**src/rtl/tx_sched_pkg.sv**
```systemverilog
// Shared types and helpers for the TX scheduling path.
package tx_sched_pkg;

  localparam int unsigned NUM_Q  = 4;
  localparam int unsigned QID_W  = 2;
  localparam int unsigned DESC_W = 64;

  typedef struct packed {
    logic             vld;
    logic [QID_W-1:0] idx;
  } qidx_t;

  // vld is set only for an exactly one-hot grant vector.
  function automatic qidx_t onehot4_to_idx(input logic [NUM_Q-1:0] oh);
    qidx_t r;
    r.vld = 1'b0;
    r.idx = '0;
    unique case (oh)
      4'b0001: begin r.vld = 1'b1; r.idx = 2'd0; end
      4'b0010: begin r.vld = 1'b1; r.idx = 2'd1; end
      4'b0100: begin r.vld = 1'b1; r.idx = 2'd2; end
      4'b1000: begin r.vld = 1'b1; r.idx = 2'd3; end
      default: begin r.vld = 1'b0; r.idx = '0; end
    endcase
    return r;
  endfunction

endpackage

```
**src/rtl/tx_qp_fifo.sv**
```systemverilog
// Single synchronous descriptor FIFO; storage is not reset, only pointers and count.
module tx_qp_fifo #(
  parameter int unsigned DW    = 64,
  parameter int unsigned DEPTH = 8,
  localparam int unsigned AW   = $clog2(DEPTH)
) (
  input  logic          clk,
  input  logic          rst_n,
  input  logic          i_push,
  input  logic          i_pop,
  input  logic [DW-1:0] i_din,
  output logic [DW-1:0] o_dout,
  output logic [AW:0]   o_count,
  output logic          o_full,
  output logic          o_empty
);

  localparam logic [AW:0] FullCnt = (AW+1)'(DEPTH);

  logic [DW-1:0] r_mem [DEPTH];
  logic [AW-1:0] r_wptr;
  logic [AW-1:0] r_rptr;
  logic [AW:0]   r_cnt;
  logic          w_push;
  logic          w_pop;

  assign o_full  = (r_cnt == FullCnt);
  assign o_empty = (r_cnt == '0);
  assign w_push  = i_push & ~o_full;
  assign w_pop   = i_pop & ~o_empty;
  assign o_dout  = r_mem[r_rptr];
  assign o_count = r_cnt;

  always_ff @(posedge clk) begin
    if (w_push) r_mem[r_wptr] <= i_din;
  end

  // Power-of-2 depth lets the pointers wrap naturally.
  always_ff @(posedge clk or negedge rst_n) begin
    if (!rst_n) begin
      r_wptr <= '0;
      r_rptr <= '0;
      r_cnt  <= '0;
    end else begin
      if (w_push) r_wptr <= r_wptr + AW'(1);
      if (w_pop)  r_rptr <= r_rptr + AW'(1);
      unique case ({w_push, w_pop})
        2'b10:   r_cnt <= r_cnt + (AW+1)'(1);
        2'b01:   r_cnt <= r_cnt - (AW+1)'(1);
        default: r_cnt <= r_cnt;
      endcase
    end
  end

endmodule

```
**src/rtl/tx_qp_desc_queue.sv**
```systemverilog
// Four per-class descriptor queues feeding the WRR arbiter, with a registered
// output stage and sticky illegal-grant detection.
module tx_qp_desc_queue
  import tx_sched_pkg::*;
#(
  parameter int unsigned DW    = DESC_W,
  parameter int unsigned DEPTH = 8,
  localparam int unsigned AW   = $clog2(DEPTH)
) (
  input  logic                   clk,
  input  logic                   rst_n,
  input  logic                   in_valid,
  input  logic [QID_W-1:0]       in_qid,
  input  logic [DW-1:0]          in_data,
  output logic                   in_ready,
  output logic                   req0,
  output logic                   req1,
  output logic                   req2,
  output logic                   req3,
  output logic                   req_val,
  input  logic                   gnt0,
  input  logic                   gnt1,
  input  logic                   gnt2,
  input  logic                   gnt3,
  output logic                   gnt_busy,
  output logic                   out_valid,
  output logic [DW-1:0]          out_data,
  output logic [QID_W-1:0]       out_qid,
  input  logic                   out_ready,
  output logic [NUM_Q*(AW+1)-1:0] q_cnt,
  output logic                   err_gnt
);

  localparam int unsigned CW = AW + 1;

  logic [CW-1:0]    w_cnt  [NUM_Q];
  logic [DW-1:0]    w_dout [NUM_Q];
  logic [NUM_Q-1:0] w_full;
  logic [NUM_Q-1:0] w_empty;
  logic [NUM_Q-1:0] w_push;
  logic [NUM_Q-1:0] w_pop;
  logic [NUM_Q-1:0] w_gnt;
  qidx_t            w_gidx;
  logic             w_legal;
  logic             w_err;

  logic             r_out_valid;
  logic [DW-1:0]    r_out_data;
  logic [QID_W-1:0] r_out_qid;
  logic             r_err;

  // in_ready deliberately ignores any same-cycle pop so gnt never reaches it.
  assign in_ready = ~w_full[in_qid];

  for (genvar g = 0; g < NUM_Q; g++) begin : g_q
    assign w_push[g]           = in_valid & in_ready & (in_qid == QID_W'(g));
    assign w_pop[g]            = w_legal & (w_gidx.idx == QID_W'(g));
    assign q_cnt[g*CW +: CW]   = w_cnt[g];

    tx_qp_fifo #(
      .DW    (DW),
      .DEPTH (DEPTH)
    ) u_fifo (
      .clk     (clk),
      .rst_n   (rst_n),
      .i_push  (w_push[g]),
      .i_pop   (w_pop[g]),
      .i_din   (in_data),
      .o_dout  (w_dout[g]),
      .o_count (w_cnt[g]),
      .o_full  (w_full[g]),
      .o_empty (w_empty[g])
    );
  end

  assign req0    = ~w_empty[0];
  assign req1    = ~w_empty[1];
  assign req2    = ~w_empty[2];
  assign req3    = ~w_empty[3];
  assign req_val = |(~w_empty);

  assign gnt_busy = r_out_valid & ~out_ready;

  assign w_gnt   = {gnt3, gnt2, gnt1, gnt0};
  assign w_gidx  = onehot4_to_idx(w_gnt);
  assign w_legal = w_gidx.vld & ~w_empty[w_gidx.idx] & ~gnt_busy;
  // Covers multi-hot, empty-target and grant-while-busy in one term.
  assign w_err   = (w_gnt != '0) & ~w_legal;

  always_ff @(posedge clk or negedge rst_n) begin
    if (!rst_n) begin
      r_out_valid <= 1'b0;
      r_out_data  <= '0;
      r_out_qid   <= '0;
      r_err       <= 1'b0;
    end else begin
      if (w_legal) begin
        r_out_valid <= 1'b1;
        r_out_data  <= w_dout[w_gidx.idx];
        r_out_qid   <= w_gidx.idx;
      end else if (out_ready) begin
        r_out_valid <= 1'b0;
      end
      if (w_err) r_err <= 1'b1;
    end
  end

  assign out_valid = r_out_valid;
  assign out_data  = r_out_data;
  assign out_qid   = r_out_qid;
  assign err_gnt   = r_err;

endmodule

```
**config.mk**
```make
export PLATFORM = asap7
export DESIGN_NAME = tx_qp_desc_queue
export DESIGN_NICKNAME = d
export VERILOG_FILES = /design/src/rtl/tx_sched_pkg.sv /design/src/rtl/tx_qp_fifo.sv /design/src/rtl/tx_qp_desc_queue.sv
export SDC_FILE = /design/constraint.sdc
export NUM_CORES = 2
export LEC_CHECK = 0
export BUFFER_PORTS_ARGS = -buffer_cell BUFx3_ASAP7_75t_R
export CORE_ASPECT_RATIO = 0.6
export CORE_MARGIN = 1
export CORE_UTILIZATION = 28
export CORNER = WC
export DETAILED_ROUTE_END_ITERATION = 6
export GPL_TIMING_DRIVEN = 0
export PLACE_DENSITY = 0.41
export SLEW_MARGIN = 25
export SYNTH_ARGS = -nofsm -noshare
export SYNTH_HDL_FRONTEND = slang
export SYNTH_HIERARCHICAL = 1
export SYNTH_MINIMUM_KEEP_SIZE = 0
export SYNTH_SLANG_ARGS = --single-unit
```
**constraint.sdc**
```tcl
# times in ps, capacitances in fF
create_clock -name clk -period 950 [get_ports clk]
set_input_delay 95 -clock clk [delete_from_list [all_inputs] [get_ports clk]]
set_output_delay 95 -clock clk [all_outputs]
set_load 1 [all_outputs]
```
Word level (Yosys, flattened, before mapping):

Memory sizes are Yosys's and may differ from the RTL's.
Cells that the tools add are included.

* memories: 4
* logic and storage cells: 132
* bits in registers: 108
* input bits: 74
* output and inout bits: 91
* bits in read-only memories: 0
* bits in latches: 0
* RAM bits: 2048

Memory list
* g_q[0].u_fifo.r_mem: depth 8, bits a word 64, rd ports 1, clocked after memory_dff 0, wr ports 1, line tx_qp_fifo.sv:20 `logic [DW-1:0] r_mem [DEPTH];`
* g_q[1].u_fifo.r_mem: depth 8, bits a word 64, rd ports 1, clocked after memory_dff 0, wr ports 1, line tx_qp_fifo.sv:20
* g_q[2].u_fifo.r_mem: depth 8, bits a word 64, rd ports 1, clocked after memory_dff 0, wr ports 1, line tx_qp_fifo.sv:20
* g_q[3].u_fifo.r_mem: depth 8, bits a word 64, rd ports 1, clocked after memory_dff 0, wr ports 1, line tx_qp_fifo.sv:20

* add/subtract/negate cells: 16
* divide/modulo/power cells: 0
* multiply operators: 0
* bitwise logic cells: 36
* shifts and indexed selects: 0
* equality and inequality tests: 22
* reductions and logical operators: 13
* order comparisons: 3
* muxes and demuxes: 22

Operators with widths (count)
* $bmux 64 s2: 1
* $mux 64: 2
* $pmux 4 s2: 4
* $add 3x1->3 const B: 8
* $and 1x1->1: 21
* $eq 4x4->1 const B: 5
* $add 4x1->4 const B: 4
* $eq 2x2->1 const B: 8
* $logic_not 4->1: 4
* $sub 4x1->4 const B: 4
* $not 1->1: 13
* $eq 2x1->1 const B: 6
* $mux 1: 12
* $pmux 3 s4: 1
* $reduce_bool 2->1: 5
* $lt 2x3->1 const B: 2
* $bmux 1 s2: 2
* $eq 4x1->1 const B: 1
* $eq 4x2->1 const B: 1
* $eq 4x3->1 const B: 1
* $logic_not 2->1: 2
* $not 4->4: 1
* $reduce_bool 4->1: 1
* $reduce_or 4->1: 1
* other kinds (2): 2

Depth between registers and ports, before layout:

* depth after elaboration: 11
* mapped depth: 18
* mapped depth without buffers: 15

Hierarchy:

The synthesis kept the hierarchy.

Modules (own cells, without submodules)
* tx_qp_fifo at g_q[1].u_fifo ...: times used 3, cells each 2771, seq. area each 153.090 µm², area an instance 376.062 µm²
* tx_qp_fifo at g_q[0].u_fifo: times used 1, cells each 2709, seq. area each 153.090 µm², area an instance 352.005 µm²
* tx_qp_desc_queue: times used 1, cells each 497, seq. area each 25.777 µm², area an instance 69.342 µm²

Least setup slack after synthesis:

OpenSTA, ideal clock, no wires.

* path type: register -> register
* from: register g_q[1].u_fifo.r_cnt[3]
* to: register g_q[3].u_fifo.r_cnt[2]
* required time: 915.9 ps
* arrival: 691.3 ps
* slack: 224.6 ps
* setup time: 34.1 ps
* period minus slack after synthesis: 725.4 ps
* cell stages (with the launch flop): 18
* buffers on the path: 4
* cell sequence: DFFASRHQNx1 -> BUFx2 -> AND4x2 -> INVx2 -> AND3x1 -> OAI21x1 -> AO21x1 -> BUFx6f -> BUFx12f -> NOR2x1 -> AND2x2 -> OA211x2 -> BUFx2 -> FAx1 -> INVx1 -> OA211x2 -> AO22x1 -> XNOR2x2

* word-level cells in the longest chain between the ends: 10
* elaborated cells between the ends (all ways): 19
* those cells by class: eq/ne (3); mux (5); bitwise (9); reduce/logical (2)

Ends and longest elaborated chain
* start: declaration: line tx_qp_fifo.sv:23 `logic [AW:0] r_cnt;`
* start signal: assignment: line tx_qp_fifo.sv:48 `2'b10: r_cnt <= r_cnt + (AW+1)'(1);`
* start signal: assignment: line tx_qp_fifo.sv:49 `2'b01: r_cnt <= r_cnt - (AW+1)'(1);`
* start signal: assignment: line tx_qp_fifo.sv:50 `default: r_cnt <= r_cnt;`
* $logic_not 4->1 *: line tx_qp_fifo.sv:28 `assign o_empty = (r_cnt == '0);`
* net w_empty[1]: line tx_qp_desc_queue.sv:39 `logic [NUM_Q-1:0] w_empty;`
* $bmux 1 s2 *: line tx_qp_desc_queue.sv:86 `assign w_legal = w_gidx.vld & ~w_empty[w_gidx.idx] & ~gnt_busy;`
* $mux 1 (not written as such) *: line tx_qp_desc_queue.sv:86
* $not 1->1 *: line tx_qp_desc_queue.sv:86
* $and 1x1->1 * (2 in series): line tx_qp_desc_queue.sv:86
* $and 1x1->1 *: line tx_qp_desc_queue.sv:57 `assign w_pop[g] = w_legal & (w_gidx.idx == QID_W'(g));`
* net w_pop[3]: line tx_qp_desc_queue.sv:41 `logic [NUM_Q-1:0] w_pop;`
* $and 1x1->1 *: line tx_qp_fifo.sv:30 `assign w_pop = i_pop & ~o_empty;`
* $eq 2x1->1 / $eq 2x2->1 (equally long branches): line tx_qp_fifo.sv:47 `unique case ({w_push, w_pop})`
* $pmux 4 s2 / $reduce_bool 2->1 (equally long branches)
* end signal: assignment: line tx_qp_fifo.sv:48
* end signal: assignment: line tx_qp_fifo.sv:49
* end signal: assignment: line tx_qp_fifo.sv:50
* end: declaration: line tx_qp_fifo.sv:23

The timed path passes the listed nets; every way through them passes the cells marked *. The select of a mux whose other input is x is not followed.
A chain may end at the register's enable or synchronous reset.

Worst setup path after layout:

Ends and elaborated chain as after synthesis.

==> impl_metrics.py <==
metrics = {
    "cts": {
        "cts_htree_levels": 3,
        "clkTransAtPathRegs_ps": 25,
        "numClockSinks": 2156,
        "cts_setup_buffers": 0,
        "clk_latency_ps": 169,
        "cts_hold_buffers": 215,
        "clock-root-buffer": "BUFx24",
        "cts_tree": "done",
        "cts_made_buffers": 121,
        "cts.path.max_buffers": 3,
        "cts_resized": 0,
    },
    "power": {
        "p_per_area_mw_per_mm2": 7664,
        "vdd_drop_max_v": 0.002510,
        "p_leak_nw": 21100,
    },
    "detailed_routing": {
        "num_vias": 118300,
        "wl_um": 59990,
        "dr.first_iter.drc_count": 2231,
        "wl_m3_um": 23210,
        "m2_length_um": 27450,
        "drtPass1Iterations": 7,
        "drc": 0,
        "via_per_inst": 9.018,
        "dr_wl_m4_um": 8011,
        "detail-route-antenna-nets": 0,
        "wire_per_inst_um": 4.573,
    },
    "synthesis": {
        "yosysMostFrequentCell": "DFFHQNx1",
        "syn_area_mm2": 0.001550,
        "syn_inst": 11520,
        "ys_warn_count": 36,
        "synthTopCellsByCount": "2048 x DFFHQNx1, 1347 x AOI21x1, 1250 x AO21x1",
        "ys.flop_type": "DFFHQNx1",
        "synth.largest_area_cell": "DFFHQNx1",
        "synth_top_area_share": 0.3854,
        "yosysSeqAreaShare": 0.4118,
        "synthArstFlopShare": 0.05009,
        "synth.distinct_cells": 36,
        "synth_area_per_cell_um2": 0.1345,
        "synthTopCellsByArea": "DFFHQNx1 39%, AOI21x1 10%, AO21x1 7.1%",
        "ys_ff_latch": 2156,
    },
    "setup_path": {
        "r2r_cells": 17,
        "start_kind": "flop",
        "cp-end-kind": "flop",
        "arrival_ps": 1007,
        "crit_type": "flop to flop",
        "cp_max_fo": 10,
        "worst_ep_required_time_ps": 1081,
    },
    "timing": {
        "finClkSkew_ps": 25.86,
        "worstMarginPinSlew_ps": 189.0,
        "period_share": 0.9223,
        "timing.final.ws_setup_ps": 73.82,
        "period_needed_ps": 876.2,
        "setup_violations": 0,
        "fmax_mhz": 1141,
        "tns_ps": 0,
        "slew_headroom": 0.4093,
        "hold_viol_final": 0,
        "rsz0062_at_grt": "no",
        "slew_viol_final": 0,
    },
    "global_routing": {
        "first_global_vias": 96870,
        "grt.total_usage": 0.1179,
        "grt_pass1_wl_um": 78350,
        "overflow": 0,
        "grt_max_degree": 48,
    },
    "floorplanning": {
        "ios": 165,
        "core.rowCount": 213,
        "fp.dieW_um": 98.04,
        "die_h_um": 59.62,
        "core_mm2": 0.005522,
        "start_util": 0.2806,
        "dieArea_mm2": 0.005845,
    },
    "outcome": {
        "status": "complete, no violations",
    },
    "placed_design": {
        "port_buffers": 164,
        "gp_congestion": 0.6102,
        "dp_hpwl_um": 45730,
        "place_inst": 12680,
        "post-place-ws_ps": 47.10,
        "place_area_mm2": 0.001627,
    },
    "cells_and_area": {
        "final_util": 0.3101,
        "drive_above_1_share": 0.3562,
        "syn_to_final_growth_pct": 10.51,
        "nFillCells": 24470,
        "final_area_mm2": 0.001712,
        "antenna_cells": 0,
        "finalNetCount": 12350,
        "fin_cells": 13120,
    },
    "flow_run": {
        "maxCapViolations": 0,
    },
    "hold_path": {
        "hold_path_class": "input port to flop",
        "whs_path_depth": 4,
    },
}
metal layers:
metal | global-route usage | vias up | part of all wire
M1 | - | 40640 | -
M2 | 0.3193 | 68840 | 0.46
M3 | 0.1912 | 8182 | 0.39
M4 | 0.05843 | 602 | 0.13
M5 | 0.01532 | 26 | 0.020
M6 | 0 | 16 | 0.00082
M7 | 0.0007707 | - | 0.0012
worst paths after layout:
path	from	to	slack, ps
min in group asynchronous	rst_n	g_q[3].u_fifo/o_count[2]	47
max reg2reg	g_q[1].u_fifo/o_count[3]	g_q[3].u_fifo/o_count[2]	74
max	g_q[1].u_fifo/o_count[3]	g_q[3].u_fifo/o_count[2]	74
min reg2reg	g_q[0].u_fifo/r_mem[3][52]	g_q[0].u_fifo/r_mem[3][52]	98
max in group asynchronous	rst_n	out_valid	595
min	gnt1	out_qid[0]	30
final cells by class:
type,count,area [um^2],area share
repair buffers,524,66.70,0.03895
well taps,748,21.81,0.01274
flip-flops and latches,2156,638.1,0.3727
multi-input cells,7403,751.9,0.4391
inverters,900,39.48,0.02306
plain buffers,1055,119.8,0.06997
clock inverters,41,3.966,0.002316
tie cells,108,4.724,0.002759
clock buffers,184,65.86,0.03846
state kept, by name, indices dropped and copies added (netlist names):
name                cells
err_gnt                 1
g_q.u_fifo/o_count     16
g_q.u_fifo/r_mem     2048
g_q.u_fifo/r_rptr      12
g_q.u_fifo/r_wptr      12
out_data               64
out_qid                 2
out_valid               1
worst max-delay path, stage by stage, from the launching register on:
cell and delay [ps]:
DFFASRHQNx1 93, BUFx2 59, AND4x2 91, INVx2 23
AND3x1 29, OAI21x1 22, AO21x1 35, BUFx6f 36
BUFx12f 37, NOR2x1 29, AND2x2 57, OA211x2 73
BUFx2 33, FAx1 37, INVx1 19, OA211x2 53
AO22x1 44, XNOR2x2 44
stage by stage:
step	hold WS (ps)	total power, mW
floorplan	66.75	9.622
global placement	97.52	11.00
detailed placement	97.13	11.09
CTS	0.2371	13.13
global route	25.40	13.56
finish	30.03	13.12
cell families (layout without fill, tap and decap cells):
logic type | count (synthesis) | after routing | share of synthesized area
buffers and inverters | 1955 | 2704 | 0.1028
adder cells (fa/ha/maj) | 4 | 4 | 0.0005269
XOR/XNOR | 29 | 29 | 0.003058
flip-flops | 2156 | 2156 | 0.4118
AO/OA/AOI/OAI | 5185 | 5185 | 0.3567
AND/OR/NAND/NOR | 2185 | 2185 | 0.1250
other | 5 | 108 | 0.0001411
where the power goes:
| group | leakage, nW | internal, mW | switching (mW) |
|---|---|---|---|
| Combinational | 12700 | 3.06 | 3.02 |
| Clock | 1520 | 1.24 | 0.812 |
| Sequential | 6910 | 4.12 | 0.858 |
layout by cell type (no fill, tap or decap), types with 64 or more instances in the layout:
cell	Yosys	final
AO21x1	1250	1250
AO21x2	1004	1004
AO222x2	64	64
AO22x1	67	67
AOI21x1	1347	1347
BUFx12f	172	223
BUFx2	442	670
BUFx24	0	136
BUFx3	331	490
DFFASRHQNx1	108	108
DFFHQNx1	2048	2048
INVx1	892	892
NAND2x1	906	906
NOR2x1	666	666
OA211x2	791	791
OA21x2	394	394
OAI21x1	268	268
OR2x2	260	260
OR3x1	267	267
TIEHIx1	5	108
Note: power is estimated with default switching activity, not from simulation.
